## config.mk

```make
export PLATFORM = asap7
export DESIGN_NAME = multi_sort
export DESIGN_NICKNAME = d
export VERILOG_FILES = /design/src/rtl/multi_sort_pkg.sv /design/src/rtl/sort_stage.sv /design/src/rtl/multi_sort.sv
export SDC_FILE = /design/constraint.sdc
export NUM_CORES = 1
export LEC_CHECK = 0
export ABC_CLOCK_PERIOD_IN_PS = 720
export BUFFER_PORTS_ARGS = -buffer_cell BUFx3_ASAP7_75t_R
export CAP_MARGIN = 10
export CORE_UTILIZATION = 50
export CORNER = WC
export CTS_CLUSTER_DIAMETER = 50
export DETAILED_ROUTE_END_ITERATION = 8
export PLACE_DENSITY_LB_ADDON = 0.15
export SLEW_MARGIN = 20
export SYNTH_ARGS = -nofsm -noshare
export SYNTH_HDL_FRONTEND = slang
export SYNTH_SLANG_ARGS = --single-unit
export TNS_END_PERCENT = 10
```

## constraint.sdc

```tcl
# times in ps, capacitances in fF
create_clock -name clk -period 720 [get_ports clk]
set_input_delay 0 -clock clk [delete_from_list [all_inputs] [get_ports clk]]
set_output_delay 0 -clock clk [all_outputs]
set_load 0.5 [all_outputs]
```

## src/rtl/multi_sort_pkg.sv

```systemverilog
// multi_sort_pkg: shared state encoding, width-free constants and the popcount helper.
// Latency: n/a (declarations only).
// Backpressure: n/a.
package multi_sort_pkg;

  typedef enum logic [1:0] {
    IDLE = 2'd0,
    SORT = 2'd1,
    DONE = 2'd2
  } sort_state_e;

  // Widest request mask the popcount helper accepts.
  localparam int MAX_CLIENTS_C = 64;

  function automatic int unsigned popcount(input logic [MAX_CLIENTS_C-1:0] v);
    int unsigned n;
    n = 0;
    for (int i = 0; i < MAX_CLIENTS_C; i++) begin
      if (v[i]) n++;
    end
    return n;
  endfunction

endpackage

```

## src/rtl/sort_stage.sv

```systemverilog
// sort_stage: one slot of the insertion-sort chain (occ, client, val).
// Latency: slot updates on the edge that ends the insert cycle.
// Backpressure: none; the owning FSM gates en and clr.
// Ports: clk/rst, clr (empty the slot), en + new_client/new_val (entry
// being inserted), prev_ent/prev_win (slot above), ent/win (this slot).
module sort_stage #(
  parameter int CB = 2,
  parameter int VW = 8,
  localparam int EW = 1 + CB + VW
) (
  input  logic          clk,
  input  logic          rst,
  input  logic          clr,
  input  logic          en,
  input  logic [CB-1:0] new_client,
  input  logic [VW-1:0] new_val,
  input  logic [EW-1:0] prev_ent,
  input  logic          prev_win,
  output logic [EW-1:0] ent,
  output logic          win
);

  typedef struct packed {
    logic          occ;
    logic [CB-1:0] client;
    logic [VW-1:0] val;
  } entry_t;

  entry_t cur;

  assign ent = cur;

  // Strictly greater: an equal newcomer lands behind the incumbent, which
  // keeps lower-index clients ahead on ties.
  assign win = en & (~cur.occ | (new_val > cur.val));

  always_ff @(posedge clk) begin
    if (rst || clr) begin
      cur <= '0;
    end else if (win) begin
      // Slot above also won: the insertion point is higher, so shift down.
      cur <= prev_win ? entry_t'(prev_ent)
                      : entry_t'{occ: 1'b1, client: new_client, val: new_val};
    end
  end

endmodule

```

## src/rtl/multi_sort.sv

```systemverilog
// multi_sort: snapshots per-client priorities and ranks requesting clients, highest first.
// Latency: CLIENTS_P+1 cycles from accepted start to out_valid, independent of the mask.
// Backpressure: DONE holds the result until out_ready; start is ignored in SORT and in a stalled DONE.
// Ports: clk/rst; start + req_mask/req_vals (snapshot request); busy while
// sorting; out_valid/out_ready handshake; sorted_client/sorted_val/sorted_occ
// per slot (slot 0 highest) and num_valid (occupied slot count).
module multi_sort
  import multi_sort_pkg::*;
#(
  parameter int CLIENTS_P        = 4,
  parameter int CLIENTS_BWIDTH_P = $clog2(CLIENTS_P),
  parameter int VAL_WIDTH_P      = 8
) (
  input  logic                                  clk,
  input  logic                                  rst,
  input  logic                                  start,
  input  logic [CLIENTS_P-1:0]                  req_mask,
  input  logic [CLIENTS_P*VAL_WIDTH_P-1:0]      req_vals,
  output logic                                  busy,
  output logic                                  out_valid,
  input  logic                                  out_ready,
  output logic [CLIENTS_P*CLIENTS_BWIDTH_P-1:0] sorted_client,
  output logic [CLIENTS_P*VAL_WIDTH_P-1:0]      sorted_val,
  output logic [CLIENTS_P-1:0]                  sorted_occ,
  output logic [CLIENTS_BWIDTH_P:0]             num_valid
);

  localparam int CB   = CLIENTS_BWIDTH_P;
  localparam int VW   = VAL_WIDTH_P;
  localparam int NV_W = CLIENTS_BWIDTH_P + 1;

  typedef struct packed {
    logic          occ;
    logic [CB-1:0] client;
    logic [VW-1:0] val;
  } entry_t;

  sort_state_e state, state_nxt;
  logic                    load;
  logic [CB-1:0]           k;
  logic [CLIENTS_P-1:0]    snap_mask;
  logic [CLIENTS_P*VW-1:0] snap_vals;
  logic [VW-1:0]           snap_val [CLIENTS_P];
  logic                    ins_en;
  entry_t                  ent_s [CLIENTS_P];
  logic                    win_s [CLIENTS_P];

  localparam logic [CB-1:0] K_LAST = CB'(CLIENTS_P - 1);

  // Next-state: load marks a snapshot (from IDLE, or back-to-back from DONE).
  always_comb begin
    state_nxt = state;
    load      = 1'b0;
    case (state)
      IDLE: begin
        if (start) begin
          load      = 1'b1;
          state_nxt = SORT;
        end
      end
      SORT: begin
        if (k == K_LAST) state_nxt = DONE;
      end
      DONE: begin
        if (out_ready) begin
          if (start) begin
            load      = 1'b1;
            state_nxt = SORT;
          end else begin
            state_nxt = IDLE;
          end
        end
      end
      default: state_nxt = IDLE;
    endcase
  end

  always_ff @(posedge clk) begin
    if (rst) begin
      state     <= IDLE;
      k         <= '0;
      snap_mask <= '0;
      snap_vals <= '0;
      num_valid <= '0;
    end else begin
      state <= state_nxt;
      if (load) begin
        snap_mask <= req_mask;
        snap_vals <= req_vals;
        num_valid <= NV_W'(popcount(MAX_CLIENTS_C'(req_mask)));
        k         <= '0;
      end else if (state == SORT) begin
        // Masked clients still consume their cycle, so latency is fixed.
        k <= (k == K_LAST) ? '0 : k + 1'b1;
      end
    end
  end

  assign busy      = (state == SORT);
  assign out_valid = (state == DONE);
  assign ins_en    = (state == SORT) & snap_mask[k];

  for (genvar c = 0; c < CLIENTS_P; c++) begin : g_unpack
    assign snap_val[c] = snap_vals[c*VW +: VW];
  end

  for (genvar s = 0; s < CLIENTS_P; s++) begin : g_stage
    logic [1+CB+VW-1:0] prev_ent;
    logic               prev_win;

    if (s == 0) begin : g_top
      assign prev_ent = '0;
      assign prev_win = 1'b0;
    end else begin : g_chain
      assign prev_ent = ent_s[s-1];
      assign prev_win = win_s[s-1];
    end

    sort_stage #(
      .CB (CB),
      .VW (VW)
    ) u_stage (
      .clk        (clk),
      .rst        (rst),
      .clr        (load),
      .en         (ins_en),
      .new_client (k),
      .new_val    (snap_val[k]),
      .prev_ent   (prev_ent),
      .prev_win   (prev_win),
      .ent        (ent_s[s]),
      .win        (win_s[s])
    );

    assign sorted_client[s*CB +: CB] = ent_s[s].client;
    assign sorted_val[s*VW +: VW]    = ent_s[s].val;
    assign sorted_occ[s]             = ent_s[s].occ;
  end

endmodule

```

# ---- Word-level counts from Yosys, hierarchy flattened
# Index checks and enable logic that the tools add are counted.
dict set report classes {
  n_addsub 4
  magnitude_cmp 6
  eq_ne 6
  muxes 27
  bitwise 14
  reduce_logical 4
}
# op count
set op_table {}
lappend op_table {{$mux 11} 3}
lappend op_table {{$gt 8x8->1} 4}
lappend op_table {{$mux 3} 9}
lappend op_table {{$bmux 8 s2} 1}
lappend op_table {{$mux 8} 2}
lappend op_table {{$add 3x1->3 const B} 3}
lappend op_table {{$mux 2} 4}
lappend op_table {{$pmux 2 s3} 1}
lappend op_table {{$and 1x1->1} 5}
lappend op_table {{$mux 1} 5}
lappend op_table {{$eq 2x2->1 const B} 2}
lappend op_table {{$ne 2x1->1 const B} 2}
lappend op_table {{$not 1->1} 4}
lappend op_table {{$or 1x1->1} 4}
lappend op_table {{$ge 3x3->1 const B} 1}
lappend op_table {{$lt 2x3->1 const B} 1}
lappend op_table {{$not 2->3} 1}
lappend op_table {{$reduce_and 3->1} 1}
lappend op_table {{$add 2x1->2 const B} 1}
lappend op_table {{$bmux 1 s2} 1}
lappend op_table {{$eq 2x1->1 const B} 1}
lappend op_table {{$logic_not 2->1} 1}
lappend op_table {{$ne 2x2->1 const B} 1}
lappend op_table {{$pmux 1 s2} 1}
lappend op_table {{other kinds (2)} 2}
dict set report word_totals {
  regBits 87
  in_bits 40
  out_inout_bits 49
  elab_cells 78
}

# ---- Longest topological paths before layout
# Gate-level depths: netlist of the first run.
dict set report depth {
  ltp_word 15
  mapped_depth 14
  ltp_nobuf 9
}

# ---- Cells and area by module
# Synthesis of the first run repeated with hierarchy kept, for this count alone.
dict set report unflattened {
  cells_unflattened 635
  hier_area_um2 80.380
}
# module instances cells_each area_each_um2 seq_area_each_um2
set modules_own_cells {}
lappend modules_own_cells {sort_stage 4 106 12.962 3.208}
lappend modules_own_cells {multi_sort 1 211 28.533 12.539}

# ---- Least setup slack after synthesis of the first run
# Ideal clock, no wire load.
dict set report synth_timing {
  path_type {flip-flop to flip-flop}
  startpoint {register k[0]}
  endpoint {register g_stage[3].u_stage.cur (netlist bit g_stage[3].u_stage.ent[3])}
  setup_ps 27.6
  arrival_ps 627.0
  required_time_ps 692.4
  setup_slack_ps 65.5
  path_stages_with_launch 13
  n_path_buf 4
  synth_period_minus_slack_ps 654.5
  path_cell_list {DFFHQNx1 BUFx6f BUFx6f OA211x2 AOI21x1 XNOR2x2 OR5x1 OA21x2 BUFx3 NAND2x1 OA21x2 AO32x1 BUFx2}
}
dict set report synth_between {
  elab_chain_len 8
  elab_cells_between_ends 14
  cone_classes {order compare (2); mux (6); bitwise (6)}
}
# item line_no
set synth_lines {}
lappend synth_lines {{start: declaration} multi_sort.sv:40} ;# logic [CB-1:0] k;
lappend synth_lines {{start signal: assignment} multi_sort.sv:94} ;# k <= (k == K_LAST) ? '0 : k + 1'b1;
lappend synth_lines {{$not 2->3 (not written as such)} multi_sort.sv:128} ;# .new_val (snap_val[k]),
lappend synth_lines {{$bmux 8 s2} multi_sort.sv:128}
lappend synth_lines {{$mux 8 (not written as such) (2 in a row)} multi_sort.sv:128}
lappend synth_lines {{$gt 8x8->1} sort_stage.sv:35} ;# assign win = en & (~cur.occ | (new_val > cur.val));
lappend synth_lines {{$or 1x1->1} sort_stage.sv:35}
lappend synth_lines {{$and 1x1->1} sort_stage.sv:35}
lappend synth_lines {{$mux 11} sort_stage.sv:42} ;# cur <= prev_win ? entry_t'(prev_ent)
lappend synth_lines {{end signal: assignment} sort_stage.sv:42}
lappend synth_lines {{end: declaration} sort_stage.sv:29} ;# entry_t cur;
# Several ways; a longest one is shown, not always the timed one. The select of a mux whose other input is x is not followed.
# A chain may end at the register's enable or synchronous reset.

# ---- Final worst setup path of the first run
dict set report layout_timing {
  startpoint {register k[0]}
  endpoint {register g_stage[3].u_stage.cur (netlist bit g_stage[3].u_stage.ent[7])}
}
# The elaborated chain is that of the path after synthesis.

==> results.sh, run 1 <==
export IMPL_htreeDepth=3
export IMPL_final_setup_viol_count=0
export IMPL_holdCritPathClass="in -> reg"
export IMPL_rsz0062_at_grt="no"
export IMPL_hpwlAfterDp_um=1200
export IMPL_synth_top_cell_area_share=0.314
export IMPL_max_slew_margin=0.347
export IMPL_setup_tns_ps=0
export IMPL_powerDensity_mw_per_mm2=3380
export IMPL_synth_most_common_cell="BUFx2"
export IMPL_wl_um=1650
export IMPL_vdd_ir_drop_max_uv=1030
export IMPL_synth_area_um2=80.8
export IMPL_yosys_warnings=1
export IMPL_cp_arrival_ps=776
export IMPL_synthTopCellsByArea="DFFHQNx1 (31%), NAND2x1 (10%), BUFx2 (8.4%), OA211x2 (8.2%), XNOR2x2 (5.4%)"
export IMPL_first_global_vias=5732
export IMPL_synth_distinct_cells=37
export IMPL_gr_total_overflow=0
export IMPL_route_m3_wl_um=839
export IMPL_synth_common_cells="BUFx2 (93), NAND2x1 (92), DFFHQNx1 (87)"
export IMPL_first_pass_iters=3
export IMPL_synth_top_cell_by_area="DFFHQNx1"
export IMPL_max_stage_delay_ps=129
export IMPL_async_flop_share=0
export IMPL_pin_count=89
export IMPL_critPathMaxFanout=16
export IMPL_grt_use_total=0.0950
export IMPL_ys_seq_area_frac=0.314
export IMPL_final_nets=819
export IMPL_grt_start_max_net_pins=78
export IMPL_path_class="reg -> reg"
export IMPL_synth_cells=660
export IMPL_cp_top_family="simple AND/OR/NAND/NOR gates"
export IMPL_cp_required_ps=795
export IMPL_cts_num_sinks=87
export IMPL_drc=0
export IMPL_min_period_ps=701
export IMPL_cts_clk_slew_worst_paths_ps=43
export IMPL_max_cap_violations=0
export IMPL_num_vias=5970
export IMPL_rows=46
export IMPL_crit_chain="BUFx6f -> AND2x2 -> AO211x2 -> NAND2x1 -> XNOR2x2 -> OR5x1 -> OA21x2 -> BUFx2 -> NAND2x1 -> OA21x2 -> AO32x1"
export IMPL_hold_viol_final=0
export IMPL_grt_pass1_wl_um=2650
export IMPL_cts_buffers=9
export IMPL_critPathBufInv=2
export IMPL_dp_cells=743
export IMPL_ant_nets=0
export IMPL_synthToLayoutAreaGrowth_pct=16.7
export IMPL_gp_congestion=0.568
export IMPL_synth_ff_type="DFFHQNx1"
export IMPL_root_buffer="BUFx4"
export IMPL_clockBufferDepth=2
export IMPL_coreArea_um2=157
export IMPL_viasPerCell=6.82
export IMPL_cts_tree="built"
export IMPL_insertion_delay_ps=97
export IMPL_final_cells=876
export IMPL_wl_per_cell_um=1.88
export IMPL_worst_path_max_delay_cell="DFFHQNx2"
export IMPL_p_leak_nw=1230
export IMPL_die_area_um2=216
export IMPL_drv_slew=0
export IMPL_drive_gt1_frac=0.531
export IMPL_fin_crit_sh=0.973
export IMPL_port_buffers=88
export IMPL_drt_m2_wl_um=641
export IMPL_die_h_um=14.7
export IMPL_synthesis_nets=700
export IMPL_p_total_mw=0.319
export IMPL_status="complete, no violations"
export IMPL_drtIter0Drc=117
export IMPL_fin_skew_ps=7.61
export IMPL_start_kind="register"
export IMPL_critPathCaptureType="register"
export IMPL_floorplan_initialDensity=0.515
export IMPL_max_freq_ghz=1.43
export IMPL_avgSynthCellArea_um2=0.122
export IMPL_num_antenna_cells=0
export IMPL_die_width_um=14.7
export IMPL_synth_seq_cells=87
export IMPL_tightest_slew_ps=209
export IMPL_fill_cells=813
export IMPL_dr_wl_m4_um=105
cell families after synthesis:
logic type,count (synthesis),synth area share
flip-flops,87,0.314
AO/OA/AOI/OAI,176,0.269
buffers and inverters,182,0.146
XOR/XNOR,28,0.0556
adder cells (fa/ha/maj),3,0.00487
AND/OR/NAND/NOR,184,0.210
area by class of cell:
class,count,area (um^2),area share
flip-flops and latches,87,25.4,0.269
well taps,92,2.68,0.0284
inverters,67,2.96,0.0314
clock buffers,11,1.33,0.0141
multi-input cells,391,43.6,0.463
repair buffers,223,17.9,0.190
clock inverters,5,0.467,0.00495
stage by stage:
| step | setup WS, ps | instance area, um^2 | util | hold slack (ps) |
|---|---|---|---|---|
| after detailed placement | 19.0 | 84.0 | 0.535 | 18.7 |
| after global routing | 2.11 | 94.3 | 0.601 | 1.83 |
| final | 19.3 | 94.3 | 0.601 | 5.19 |
| after global placement | 24.1 | 84.0 | 0.535 | 19.0 |
| after floorplan | 65.5 | 80.8 | - | -8.68 |
| after CTS | 12.1 | 94.3 | 0.601 | 2.62 |
worst register-to-register path: cells and delay by family, from the launching register on:
family | cells | stage delay [ps]
compound gates | 4 | 167
xor+xnor | 1 | 69
buf+inv | 2 | 109
flops | 1 | 129
simple gates | 4 | 208
registers in the layout (all words and copies together) (netlist names):
signal,count
g_stage.u_stage.ent,44
k,2
num_valid,3
snap_mask,4
snap_vals,32
state,2
placed cells by master, fill, tap and decap left out, types with 8 or more instances in the layout:
cell type and count:
OA21x2 18, NAND2x1 92, AO32x1 33, BUFx2 130
BUFx4 9, XNOR2x2 27, AND2x2 20, AO211x2 8
OR3x1 13, OR2x2 29, AOI22x1 12, INVx1 66
AOI21x1 9, OA211x2 57, AND3x1 11, AO21x1 18
DFFHQNx1 86, BUFx3 88
final timing paths:
check                           slack [ps]          from                        end  cells after the start
worst max-delay path                    19          k[0]  g_stage[3].u_stage.ent[7]                     11
worst min-delay path                     5   req_mask[0]               snap_mask[0]                      4
worst max register to register          19          k[0]  g_stage[3].u_stage.ent[7]                     11
worst min register to register          77  num_valid[1]               num_valid[1]                      1
per-layer routing:
| layer | up-vias | GRT usage | share of wire |
|---|---|---|---|
| M1 | 2441 | - | - |
| M2 | 3209 | 0.201 | 0.39 |
| M3 | 260 | 0.203 | 0.51 |
| M4 | 60 | 0.0241 | 0.064 |
| M5 | 0 | 0.0315 | 0.035 |
| M6 | 0 | 0 | 0 |
| M7 | - | 0 | 0 |
timing repair:
action | in CTS | in global routing
setup buffers | 0 | 0
hold buffers | 117 | 0
endpoints found under the setup margin | 0 | 28
hold endpoints to repair | 41 | 0
gates resized for setup | 0 | 2
report_power, final:
group,leakage [nW],internal [mW],switching [mW]
Clock,31.1,0.0300,0.0421
Combinational,962,0.0639,0.0522
Sequential,232,0.123,0.00675
Total,1230,0.217,0.101
(Power assumes the default switching activity.)
==> run 2: changes to the inputs <==
CELL_PAD_IN_SITES_DETAIL_PLACEMENT = 0   (was default)
CELL_PAD_IN_SITES_GLOBAL_PLACEMENT = 1   (was default)
CORE_UTILIZATION = 47   (was 50)
CTS_BUF_LIST = BUFx4_ASAP7_75t_R   (was default)
==> run 2 against run 1 <==
  * Highest routed layer unchanged
  * Register-to-register slack better by 7 ps
  * Maximum frequency up 0.99%
  * Critical path type unchanged
  * Combinational power about the same
  * Largest power group unchanged
==> results.sh, run 2 (synthesized netlist as in run 1, its figures left out) <==
export IMPL_p_total_mw=0.314
export IMPL_die_h_um=15.1
export IMPL_grt_start_max_net_pins=78
export IMPL_rsz0062_at_grt="no"
export IMPL_hpwlAfterDp_um=1250
export IMPL_die_width_um=15.1
export IMPL_drc=0
export IMPL_critPathMaxFanout=11
export IMPL_fin_area_um2=94.6
export IMPL_cts_buffers=9
export IMPL_max_stage_delay_ps=115
export IMPL_largest_reg_flops=44
export IMPL_coreArea_um2=169
export IMPL_hold_worst_slack_ps=4.06
export IMPL_port_buffers=88
export IMPL_dp_slack_ps=17.4
export IMPL_first_global_vias=5628
export IMPL_viasPerCell=6.66
export IMPL_worst_path_max_delay_cell="DFFHQNx2"
export IMPL_final_nets=820
export IMPL_hold_viol_final=0
export IMPL_tightest_slew_ps=228
export IMPL_p_leak_nw=1230
export IMPL_holdCritPathClass="in -> reg"
export IMPL_vdd_ir_drop_max_uv=1070
export IMPL_fin_crit_sh=0.964
export IMPL_gr_total_overflow=0
export IMPL_ant_nets=0
export IMPL_wl_um=1660
export IMPL_fin_util=0.558
export IMPL_status="complete, no violations"
export IMPL_htreeDepth=3
export IMPL_cts_num_sinks=87
export IMPL_crit_chain="BUFx2 -> NAND2x1 -> OA211x2 -> AOI21x1 -> XNOR2x2 -> OR5x1 -> OA21x2 -> BUFx2 -> NAND2x1 -> OA21x2 -> AO32x1"
export IMPL_final_cells=881
export IMPL_die_area_um2=228
export IMPL_start_kind="register"
export IMPL_setup_ws_ps=26.2
export IMPL_num_vias=5864
export IMPL_layout_commonest_cell="BUFx2"
export IMPL_grt_use_total=0.0907
export IMPL_synthToLayoutAreaGrowth_pct=17.1
export IMPL_root_buffer="BUFx4"
export IMPL_first_pass_iters=4
export IMPL_drtIter0Drc=132
export IMPL_dpl_cell_area_um2=84.1
export IMPL_fin_skew_ps=7.65
export IMPL_setup_tns_ps=0
export IMPL_cts_clk_slew_worst_paths_ps=43
export IMPL_cp_required_ps=797
export IMPL_floorplan_initialDensity=0.477
export IMPL_grt_pass1_wl_um=2690
export IMPL_max_slew_margin=0.289
export IMPL_wl_per_cell_um=1.88
export IMPL_powerDensity_mw_per_mm2=3320
export IMPL_min_period_ps=694
export IMPL_num_antenna_cells=0
export IMPL_gp_congestion=0.561
export IMPL_drv_slew=0
export IMPL_max_freq_ghz=1.44
export IMPL_mostFrequentLayoutCells="BUFx2 (130), NAND2x1 (91), BUFx3 (89)"
export IMPL_drive_gt1_frac=0.532
export IMPL_cp_arrival_ps=771
export IMPL_rows=48
export IMPL_path_class="reg -> reg"
export IMPL_final_setup_viol_count=0
export IMPL_dp_cells=747
export IMPL_insertion_delay_ps=98
export IMPL_cts_tree="built"
export IMPL_clockBufferDepth=2
export IMPL_critPathCaptureType="register"
export IMPL_pin_count=89
export IMPL_max_cap_violations=0
## run 2: path summary, 6_finish.rpt
path / start / end / slack, ps / cells past startpoint
setup / recovery: k[0] / g_stage[3].u_stage.ent[7] / 26 / 11
hold / removal: req_mask[0] / snap_mask[0] / 4 / 4
setup reg to reg: k[0] / g_stage[3].u_stage.ent[7] / 26 / 11
hold reg to reg: g_stage[3].u_stage.ent[9] / g_stage[3].u_stage.ent[9] / 95 / 2
## run 2: power breakdown
part / internal (mW) / switching (mW)
combinational: 0.0640 / 0.0527
sequential: 0.123 / 0.00676
clock: 0.0225 / 0.0438
total: 0.210 / 0.103
## run 2: final cells by class
| cell class | instances | area [um^2] |
|---|---|---|
| fill | 871 | 74.8 |
| tap | 96 | 2.80 |
| clock inverter | 7 | 0.889 |
| multi-input combinational | 391 | 43.7 |
| clock buffer | 9 | 0.919 |
| inverter | 67 | 2.96 |
| timing repair buffer | 224 | 18.0 |
| sequential | 87 | 25.4 |
## run 2: critical path: cells and delay by family (launching register included)
| family | cells | cell delay, ps |
|---|---|---|
| compound gates | 5 | 242 |
| simple gates | 3 | 120 |
| buf+inv | 2 | 120 |
| xor+xnor | 1 | 73 |
| flops | 1 | 115 |
## run 2: routing by layer
metal  wire length (um)  up-vias  GRT usage
M3                  846      225      0.192
M1                    -     2443          -
M2                  670     3136      0.195
M6                    0        0          0
M4                   99       60     0.0284
M7                    0        -          0
M5                   44        0     0.0216
## run 2: what timing repair did
action	CTS	global route
gates resized for setup	0	2
endpoints found under the setup margin	0	19
setup buffers	0	0
hold buffers	118	0
endpoints found under the hold margin	40	0
